[src/rtl/game_controller.sv]
// Breakout game sequencer: attract -> serve -> play -> miss/over/win flow,
// ball motion gating, serve/field-reload strobes, lives and score keeping.
module game_controller #(
  parameter int LIVES        = 3,
  parameter int NUM_BLOCKS   = 65,
  parameter int SERVE_FRAMES = 60,
  parameter int MISS_FRAMES  = 90,
  parameter int SCORE_W      = 10
) (
  input  logic               clk,
  input  logic               nRst,
  input  logic               en,
  input  logic               frame_pulse,
  input  logic               btn_select,
  input  logic               ball_lost,
  input  logic               block_hit,
  output logic               do_move,
  output logic               serve,
  output logic               blocks_reset,
  output logic [2:0]         lives,
  output logic [SCORE_W-1:0] score,
  output logic [2:0]         state
);

  typedef enum logic [2:0] {
    S_ATTRACT = 3'd0,
    S_SERVE   = 3'd1,
    S_PLAY    = 3'd2,
    S_MISS    = 3'd3,
    S_OVER    = 3'd4,
    S_WIN     = 3'd5
  } state_t;

  localparam int TMAX    = (SERVE_FRAMES > MISS_FRAMES) ? SERVE_FRAMES : MISS_FRAMES;
  localparam int TIMER_W = $clog2(TMAX + 1);
  localparam int HIT_W   = $clog2(NUM_BLOCKS + 1);
  localparam logic [TIMER_W-1:0] SERVE_LAST = TIMER_W'(SERVE_FRAMES - 1);
  localparam logic [TIMER_W-1:0] MISS_LAST  = TIMER_W'(MISS_FRAMES - 1);
  localparam logic [HIT_W-1:0]   HIT_LAST   = HIT_W'(NUM_BLOCKS - 1);
  localparam logic [2:0]         LIVES_INIT = 3'(LIVES);

  logic               r_sync1, r_sync2, r_sync3;
  logic               w_sel_edge;
  state_t             r_state, w_next_state;
  logic [TIMER_W-1:0] r_timer, w_next_timer;
  logic [2:0]         r_lives, w_next_lives;
  logic [SCORE_W-1:0] r_score, w_next_score;
  logic [HIT_W-1:0]   r_hit_cnt, w_next_hit_cnt;
  logic               r_do_move, r_serve, r_blocks_reset;
  logic               w_next_serve, w_next_blocks_reset;

  // Button synchroniser runs regardless of en, so edges seen while frozen are lost.
  always_ff @(posedge clk or negedge nRst) begin
    if (!nRst) begin
      r_sync1 <= 1'b0;
      r_sync2 <= 1'b0;
      r_sync3 <= 1'b0;
    end else begin
      r_sync1 <= btn_select;
      r_sync2 <= r_sync1;
      r_sync3 <= r_sync2;
    end
  end

  assign w_sel_edge = r_sync2 & ~r_sync3;

  always_comb begin
    w_next_state        = r_state;
    w_next_timer        = r_timer;
    w_next_lives        = r_lives;
    w_next_score        = r_score;
    w_next_hit_cnt      = r_hit_cnt;
    w_next_serve        = 1'b0;
    w_next_blocks_reset = 1'b0;
    case (r_state)
      S_ATTRACT: begin
        if (w_sel_edge) begin
          w_next_state        = S_SERVE;
          w_next_lives        = LIVES_INIT;
          w_next_score        = '0;
          w_next_hit_cnt      = '0;
          w_next_timer        = '0;
          w_next_serve        = 1'b1;
          w_next_blocks_reset = 1'b1;
        end
      end
      S_SERVE: begin
        if (frame_pulse) begin
          if (r_timer == SERVE_LAST) begin
            w_next_state = S_PLAY;
            w_next_timer = '0;
          end else begin
            w_next_timer = r_timer + TIMER_W'(1);
          end
        end
      end
      S_PLAY: begin
        if (block_hit) begin
          if (r_score != '1) w_next_score = r_score + SCORE_W'(1);
          w_next_hit_cnt = r_hit_cnt + HIT_W'(1);
        end
        // A hit that clears the field wins even if the ball is lost on the same cycle.
        if (block_hit && (r_hit_cnt == HIT_LAST)) begin
          w_next_state = S_WIN;
        end else if (ball_lost) begin
          w_next_lives = r_lives - 3'd1;
          w_next_timer = '0;
          w_next_state = S_MISS;
        end
      end
      S_MISS: begin
        if (frame_pulse) begin
          if (r_timer == MISS_LAST) begin
            w_next_timer = '0;
            if (r_lives == 3'd0) begin
              w_next_state = S_OVER;
            end else begin
              w_next_serve = 1'b1;
              w_next_state = S_SERVE;
            end
          end else begin
            w_next_timer = r_timer + TIMER_W'(1);
          end
        end
      end
      S_OVER, S_WIN: begin
        if (w_sel_edge) w_next_state = S_ATTRACT;
      end
      default: w_next_state = S_ATTRACT;
    endcase
  end

  always_ff @(posedge clk or negedge nRst) begin
    if (!nRst) begin
      r_state        <= S_ATTRACT;
      r_timer        <= '0;
      r_lives        <= LIVES_INIT;
      r_score        <= '0;
      r_hit_cnt      <= '0;
      r_do_move      <= 1'b0;
      r_serve        <= 1'b0;
      r_blocks_reset <= 1'b0;
    end else if (en) begin
      r_state        <= w_next_state;
      r_timer        <= w_next_timer;
      r_lives        <= w_next_lives;
      r_score        <= w_next_score;
      r_hit_cnt      <= w_next_hit_cnt;
      r_do_move      <= (w_next_state == S_PLAY);
      r_serve        <= w_next_serve;
      r_blocks_reset <= w_next_blocks_reset;
    end else begin
      r_serve        <= 1'b0;
      r_blocks_reset <= 1'b0;
    end
  end

  assign do_move      = r_do_move;
  assign serve        = r_serve;
  assign blocks_reset = r_blocks_reset;
  assign lives        = r_lives;
  assign score        = r_score;
  assign state        = r_state;

endmodule

[config.mk]
export PLATFORM = asap7
export DESIGN_NAME = game_controller
export DESIGN_NICKNAME = d
export VERILOG_FILES = /design/src/rtl/game_controller.sv
export SDC_FILE = /design/constraint.sdc
export NUM_CORES = 1
export LEC_CHECK = 0
export BUFFER_PORTS_ARGS = -buffer_cell BUFx2_ASAP7_75t_R
export CORE_MARGIN = 1
export CORE_UTILIZATION = 59
export CORNER = TC
export DETAILED_ROUTE_END_ITERATION = 8
export PLACE_DENSITY = 0.77
export SLEW_MARGIN = 20
export SYNTH_ARGS = -nofsm -noshare
export SYNTH_HDL_FRONTEND = slang
export SYNTH_SLANG_ARGS = --single-unit
[constraint.sdc]
# times in ps, capacitances in fF
create_clock -name clk -period 301 [get_ports clk]
set_input_delay 15.05 -clock clk [delete_from_list [all_inputs] [get_ports clk]]
set_output_delay 15.05 -clock clk [all_outputs]
set_load 1 [all_outputs]
==> results.cfg, run 1 <==
[outcome]
status = complete, no violations

[synth]
synth_top_cells_by_area = DFFASRHQNx1, OR4x1, INVx1, OAI21x1, OR3x1
netlist_instances = 246
synthDistinctLibCells = 37
synth.most_common_cell = DFFASRHQNx1
ys_warn_count = 1
synth_top_area_cell = DFFASRHQNx1
synth_seq_cells = 36
synth-main-ff-cell = DFFASRHQNx1
avgSynthCellArea_sq_um = 0.1376
synth_common_cells = DFFASRHQNx1, INVx1, OR3x1, OR4x1, AND3x1
async_reset_ff_frac = 1.000
ys_seq_area_frac = 0.4031
synth_top_area_frac = 0.4031
netlist_area_sq_um = 33.86

[global_routing]
grt_pass1_wl_um = 1085
grt_start_max_net_pins = 21
grt_usage = 0.09393
grt.overflow.total = 0
grt_pass1_vias = 2357

[critical_path]
ff2ff_path_depth = 5
cpMostUsedCell = AND2x4
timing.critical_path.arrival_ps = 336
cpPeakStageDelay_ps = 85
crit_chain = AND2x4 -> AND2x4 -> AO21x2 -> OR5x1 -> OA211x2
r2r_slack_ps = 16
start_kind = register
r2r_end = r_timer[2]
cp-end-kind = register
cp.required_ps = 351
crit_buf_inv = 0
cp_top_family = simple AND/OR/NAND/NOR gates
critPathMaxFanout = 9
path_class = reg2reg
slowest_stage = DFFASRHQNx1
reg2reg_from = state[0]

[detailed_routing]
ant_nets = 0
routed_wl_um = 667
via_count = 2658
via_per_inst = 6.922
drc = 0
drtIter0Drc = 66
wl_per_cell_um = 1.737
dr.pass1.iters = 4

[power]
vdd_ir_drop_max_mv = 2.784
power_w = 0.0005685
leakage_nw = 28.43
p_per_area_nw_per_um2 = 13990

[die]
die_h_um = 9.575
rows = 27
io_pins = 26
die_area_sq_um = 91.68
coreArea_sq_um = 54.72
fp.dieW_um = 9.575
initial_utilization = 0.6187

[cells_and_area]
layout-drive-gt1-share = 0.3121
n_fill_cell = 291
diodes = 0
syn2layout_area_growth_pct = 20.03
nets = 336

[placement]
dp_hpwl_um = 510.8
portBuffers = 25
gp_congestion = 0.5807
pre_cts_ws_ps = 9.830

[sta]
worst_clock_skew_ps = 5.214
drv_slew = 0
setup_viol = 0
timing.final.crit_period_ps = 285.4
setup_ws_ps = 15.60
max_clock_freq_mhz = 3504
post-route-period-util = 0.9482
holdWs_ps = 3.026
tns_ps = 0
tightest_slew_ps = 84.22
relSlewSlack = 0.7368
final_hold_viol_count = 0
rsz0062_at_grt = no

[job]
drv_cap = 0

[cts]
cts_tree = built
path_clk_slew_ps = 34
clock_sinks = 36
ctsResizeCount = 0
cts-root-buf = BUFx2
clock_latency_ps = 54
clock_path_buffers = 2
cts_buffers = 5
htree_levels = 2

[worst_hold_path]
hp-class = in2reg
hold_depth = 3
worst_hold_path.endpoint = serve
worstHoldStart = en
-- worst max-delay path by stage --
stage | start | end | cells past startpoint
6_report | state[0] | r_timer[2] | 5
5_1_grt | state[0] | r_timer[2] | 5
4_1_cts | state[0] | r_timer[2] | 5
3_5_place_dp | state[2] | r_timer[2] | 5
3_3_place_gp | state[2] | r_timer[2] | 5
2_1_floorplan | score[1] | score[2] | 6
-- cell families (layout without fill, tap and decap cells) --
kind of cell              count (synthesis)  after routing  synth area share
and+or+nand+nor                          98             98            0.2842
AOI/OAI and AO/OA                        63             63            0.2209
buffers and inverters                    45             94           0.07623
DFF                                      36             36            0.4031
xor gates and xnor gates                  3              3           0.01421
other                                     1             36          0.001292
-- area by class of cell --
class / instances / area [sq um] / area share
clock buffers: 7 / 0.7144 / 0.01758
clock inverters: 1 / 0.07290 / 0.001794
inverters: 37 / 1.677 / 0.04126
multi-input cells: 164 / 17.58 / 0.4327
flip-flops and latches: 36 / 13.65 / 0.3358
well taps: 54 / 1.575 / 0.03875
tie cells: 36 / 1.575 / 0.03875
repair buffers: 49 / 3.791 / 0.09329
-- metrics by stage --
stage                     instances  instance area, sq um  utilization
final                           384                 40.63       0.7426
after global routing            384                 40.63       0.7426
after CTS                       382                 40.46       0.7394
after detailed placement        365                 39.02       0.7130
after global placement          365                 39.02       0.7130
after floorplan                 281                 35.39            -
-- state kept, by name (all words and copies together) (netlist names) --
name	count
score	10
r_hit_cnt	7
r_timer	7
lives	3
state	3
blocks_reset	1
do_move	1
r_sync1	1
r_sync2	1
r_sync3	1
serve	1
-- worst min-delay path, cell delays in order --
cell and delay [ps]:
BUFx2 15, BUFx2 22, AO21x1 23
-- layout by cell type (no fill, tap or decap), drive strengths merged, types with 2 or more instances in the layout --
cell type,instances
AO31,2
AO32,2
AND2,7
OR4,16
OR2,3
NOR2,12
NAND2,11
TIEHI,36
OA21,10
BUF,56
OA31,3
OR3,17
AND3,15
AOI21,6
OAI21,12
AND4,8
AND5,3
OA211,11
DFFASRHQN,36
AO21,13
INV,38
XNOR2,3
OR5,5
-- power breakdown --
part	internal [W]	total [W]	switching, W
clock	0.0000404	0.0000881	0.0000477
sequential	0.000181	0.000229	0.0000486
combinational	0.000123	0.000251	0.000128
-- routing by layer --
| layer | wire length, um | global-route usage | share of wire | vias to the layer above |
|---|---|---|---|---|
| M7 | 0 | 0 | 0 | - |
| M5 | 17 | 0.02639 | 0.025 | 0 |
| M4 | 86 | 0.02848 | 0.13 | 20 |
| M6 | 0 | 0 | 0 | 0 |
| M2 | 235 | 0.2268 | 0.35 | 1412 |
| M1 | - | - | - | 1015 |
| M3 | 329 | 0.1787 | 0.49 | 211 |
-- repair_timing --
item,4_1_cts,5_1_grt
hold endpoints to repair,25,0
hold buffers,9,0
setup endpoints to repair,0,1
setup buffers,0,2
No activity file was read; power rests on OpenSTA's default activity.
==> run 2: changes to the inputs <==
==> constraint.sdc (replaced) <==
# times in ps, capacitances in fF
create_clock -name clk -period 300 [get_ports clk]
set_input_delay 15 -clock clk [delete_from_list [all_inputs] [get_ports clk]]
set_output_delay 15 -clock clk [all_outputs]
set_load 1 [all_outputs]
==> results.cfg, run 2 (synthesized netlist as in run 1, its figures left out) <==
[sta]
post-route-period-util = 0.9824
tns_ps = 0
setup_viol = 0
drv_slew = 0
relSlewSlack = 0.7333
rsz0062_at_grt = no
tightest_slew_ps = 85.35
final_hold_viol_count = 0
worst_clock_skew_ps = 5.155
max_clock_freq_mhz = 3393
timing.final.crit_period_ps = 294.7

[critical_path]
crit_chain = AND2x4 -> AND2x4 -> AO21x2 -> OR5x1 -> OA211x2
path_class = reg2reg
cpMostUsedCell = AND2x4
startpoint = state[0]
cp-endpoint = r_timer[5]
timing.critical_path.arrival_ps = 344
cp.required_ps = 349
r2r_slack_ps = 5
slowest_stage = DFFASRHQNx1
cp-end-kind = register
ff2ff_path_depth = 5
reg2reg_from = state[0]
start_kind = register
critPathMaxFanout = 9
cpPeakStageDelay_ps = 88
r2r_end = r_timer[5]

[cells_and_area]
diodes = 0
n_fill_cell = 294
final_common_cell = BUFx2
instances_no_fill = 387
layout-drive-gt1-share = 0.3183
largest_register_ffs = 10
nets = 339
final-seq-area_sq_um = 13.65
utilization = 0.7474
syn2layout_area_growth_pct = 20.80
multiInputGateArea_sq_um = 17.58
final_cell_mix = BUFx2, DFFASRHQNx1, TIEHIx1

[outcome]
status = complete, no violations

[detailed_routing]
dr.pass1.iters = 4
wl_per_cell_um = 1.752
ant_nets = 0
via_per_inst = 6.995
drc = 0
routed_wl_um = 678
drtIter0Drc = 43
via_count = 2707

[job]
drv_cap = 0

[global_routing]
grt_pass1_vias = 2406
grt_pass1_wl_um = 1090
grt_start_max_net_pins = 21
grt.overflow.total = 0
grt_usage = 0.09300

[placement]
placed_cells = 366
dp_hpwl_um = 508.9
gp_congestion = 0.5746
portBuffers = 25

[die]
rows = 27
io_pins = 26
coreArea_sq_um = 54.72
die_area_sq_um = 91.68
die_h_um = 9.575
initial_utilization = 0.6187
fp.dieW_um = 9.575

[cts]
htree_levels = 2
clock_path_buffers = 2
clock_sinks = 36
path_clk_slew_ps = 35
clock_latency_ps = 54
ctsResizeCount = 0
cts-root-buf = BUFx2
cts_tree = built
cts_buffers = 5

[power]
p_per_area_nw_per_um2 = 13950
leakage_nw = 28.77
vdd_ir_drop_max_mv = 3.223

[worst_hold_path]
hp-class = in2reg
-- run 2: changes by cell type in the layout (fill, tap and decap cells not counted), sizes merged --
cell / delta
BUF: +2
INV: +1
-- run 2: layout make-up --
class                           count  share of cell area
Sequential cell                    36              0.3337
Clock buffer                        6             0.01390
Inverter                           37             0.04100
Timing Repair Buffer               52              0.1005
Multi-Input combinational cell    164              0.4299
Tap cell                           54             0.03850
Tie cell                           36             0.03850
Clock inverter                      2            0.003922
-- run 2: worst max-delay path, delay by kind of cell, from the launching register on --
family	cells	cell delay (ps)
flops	1	88
simple gates	3	117
compound gates	2	83
-- run 2: through the flow --
| step | total power (W) | worst slack, ps | hold slack (ps) | area [sq um] |
|---|---|---|---|---|
| final | 0.0005707 | 5.285 | 3.383 | 40.90 |
| after global routing | 0.0005906 | 5.120 | 0.7483 | 40.90 |
| after CTS | 0.0005636 | 1.423 | 1.243 | 40.49 |
| after detailed placement | 0.0004811 | 6.867 | 20.47 | 39.10 |
| after global placement | 0.0004788 | 12.56 | 20.48 | 39.10 |
| after floorplan | 0.0004173 | 11.92 | -11.67 | 35.39 |
-- run 2: timing repair --
item,CTS,global route
setup endpoints to repair,0,3
hold endpoints to repair,25,0
setup buffers,0,4
hold buffers,9,0
-- run 2: power breakdown --
part	internal, W	switching, W
clock network	0.0000339	0.0000490
registers	0.000181	0.0000490
logic	0.000128	0.000130
total	0.000343	0.000228
-- run 2: how the worst min path moves through the flow --
stage	start	endpoint	slack, ps	cells past startpoint
finish	en	serve	3	3
global route	en	serve	0.7	3
CTS	en	serve	1	3
detailed placement	btn_select	r_sync1	20	1
global placement	btn_select	r_sync1	20	1
floorplan	nRst	lives[0]	-12	0
-- run 2: metal layers --
metal | global-route usage | wire, um | vias to the layer above
M1 | - | - | 1021
M2 | 0.2225 | 246 | 1461
M3 | 0.1832 | 334 | 204
M4 | 0.02389 | 82 | 21
M5 | 0.02399 | 14 | 0
M6 | 0 | 0 | 0
M7 | 0 | 0 | -
==> run 3: changes to the inputs <==
--- a/config.mk
+++ b/config.mk
@@ -10,7 +10,7 @@
 export CORE_UTILIZATION = 59
 export CORNER = TC
 export DETAILED_ROUTE_END_ITERATION = 8
-export PLACE_DENSITY = 0.77
+export PLACE_DENSITY_LB_ADDON = 0.08
 export SLEW_MARGIN = 20
 export SYNTH_ARGS = -nofsm -noshare
 export SYNTH_HDL_FRONTEND = slang
==> results.cfg, run 3 (synthesized netlist as in run 1, its figures left out) <==
[outcome]
status = complete, no violations

[critical_path]
critPathMaxFanout = 9
start_kind = register
cpPeakStageDelay_ps = 85
cp-end-kind = register
cpMostUsedCell = AND2x4
timing.critical_path.arrival_ps = 336
crit_chain = AND2x4 -> AND2x4 -> AO21x2 -> OR5x1 -> OA211x2
path_class = reg2reg
cp_top_family = simple AND/OR/NAND/NOR gates
crit_buf_inv = 0
slowest_stage = DFFASRHQNx1
cp.required_ps = 349

[global_routing]
grt.overflow.total = 0
grt_pass1_wl_um = 1086
grt_usage = 0.09266
grt_start_max_net_pins = 22
grt_pass1_vias = 2352

[die]
die_area_sq_um = 91.68
initial_utilization = 0.6187
coreArea_sq_um = 54.72
fp.dieW_um = 9.575
die_h_um = 9.575
io_pins = 26
rows = 27

[sta]
setup_viol = 0
rsz0062_at_grt = no
timing.final.crit_period_ps = 287.0
worst_clock_skew_ps = 6.773
relSlewSlack = 0.7015
tightest_slew_ps = 95.52
tns_ps = 0
max_clock_freq_mhz = 3484
final_hold_viol_count = 0
post-route-period-util = 0.9567
drv_slew = 0

[detailed_routing]
dr.pass1.iters = 4
via_per_inst = 7.063
wl_m3_um = 319
m4_wirelength_um = 86
ant_nets = 0
drc = 0
m2_length_um = 244
drtIter0Drc = 84
routed_wl_um = 667
wl_per_cell_um = 1.737
via_count = 2712

[power]
p_seq_frac = 0.409
p_sw_frac = 0.4018
switching_power_w = 0.0002272
vdd_ir_drop_max_mv = 3.071
p_per_area_nw_per_um2 = 13930
leakage_nw = 28.32
p_comb_frac = 0.442
clkPwrFrac = 0.149
internal_power_w = 0.0003382

[cells_and_area]
diodes = 0
nets = 336
n_fill_cell = 299
syn2layout_area_growth_pct = 19.85
finalInstanceArea_sq_um = 40.58
layout-drive-gt1-share = 0.3121
utilization = 0.7415
final_common_cell = BUFx2
final_cell_mix = BUFx2, DFFASRHQNx1, TIEHIx1
largest_register_ffs = 10

[cts]
clock_path_buffers = 2
cts_tree = built
htree_levels = 2
cts-root-buf = BUFx2
clock_sinks = 36
path_clk_slew_ps = 34
cts_buffers = 5
clock_latency_ps = 56

[job]
drv_cap = 0

[placement]
gp_congestion = 0.5687
dp_hpwl_um = 496.2
portBuffers = 25
dpl_cell_area_sq_um = 39.02

[worst_hold_path]
hp-class = in2reg
-- run 3: cell types whose count changed in the layout (fill, tap and decap cells not counted), sizes merged --
| cell | before | now |
|---|---|---|
| BUF | 58 | 55 |
-- run 3: power by group through the flow --
stage,combinational (W),sequential (W),clock (W)
detailed placement,0.000242,0.000236,0
global placement,0.000240,0.000235,0
finish,0.000250,0.000231,0.0000842
global route,0.000262,0.000234,0.0000892
CTS,0.000245,0.000231,0.0000854
floorplan,0.000189,0.000228,0
-- run 3: area by class of cell --
type,count,area [sq um],area share
Timing Repair Buffer,49,3.791,0.09342
Clock inverter,2,0.1604,0.003953
Sequential cell,36,13.65,0.3363
Multi-Input combinational cell,164,17.58,0.4333
Inverter,37,1.677,0.04132
Tie cell,36,1.575,0.03881
Tap cell,54,1.575,0.03881
Clock buffer,6,0.5686,0.01401
-- run 3: path summary, 6_finish.rpt --
check                           slack, ps  depth (start not counted)    endpoint     start
worst min-delay path                    4                          3       serve        en
max in group asynchronous             210                          5    lives[0]      nRst
worst max-delay path                   13                          5  r_timer[2]  state[0]
min in group asynchronous              14                          5    lives[1]      nRst
worst min register to register         46                          1     r_sync2   r_sync1
worst max register to register         13                          5  r_timer[2]  state[0]
-- run 3: per-stage QoR --
| stage | worst slack, ps | total power [W] | std cells | hold slack (ps) |
|---|---|---|---|---|
| after floorplan | 11.92 | 0.0004173 | 281 | -11.67 |
| after global placement | 15.05 | 0.0004758 | 365 | 20.42 |
| after detailed placement | 9.290 | 0.0004778 | 365 | 20.49 |
| after CTS | 3.350 | 0.0005619 | 382 | 1.643 |
| after global routing | 6.968 | 0.0005856 | 384 | 0.5649 |
| final | 13.00 | 0.0005654 | 384 | 3.723 |
-- run 3: worst reg2reg max path: stages, from the launching register on --
cell         delay, ps
DFFASRHQNx1         85
AND2x4              36
AND2x4              25
AO21x2              37
OR5x1               54
OA211x2             45
-- run 3: layer usage --
layer / track usage / part of all wire / vias to the layer above
M1: - / - / 1015
M2: 0.2260 / 0.37 / 1460
M3: 0.1780 / 0.48 / 213
M4: 0.02664 / 0.13 / 24
M5: 0.02207 / 0.022 / 0
M6: 0 / 0 / 0
M7: 0 / 0 / -
-- run 3: what timing repair did --
action | 4_1_cts | 5_1_grt
endpoints found under the hold margin | 26 | 0
endpoints found under the setup margin | 0 | 3
gates resized for setup | 0 | 0
setup buffers | 0 | 2
hold buffers | 9 | 0
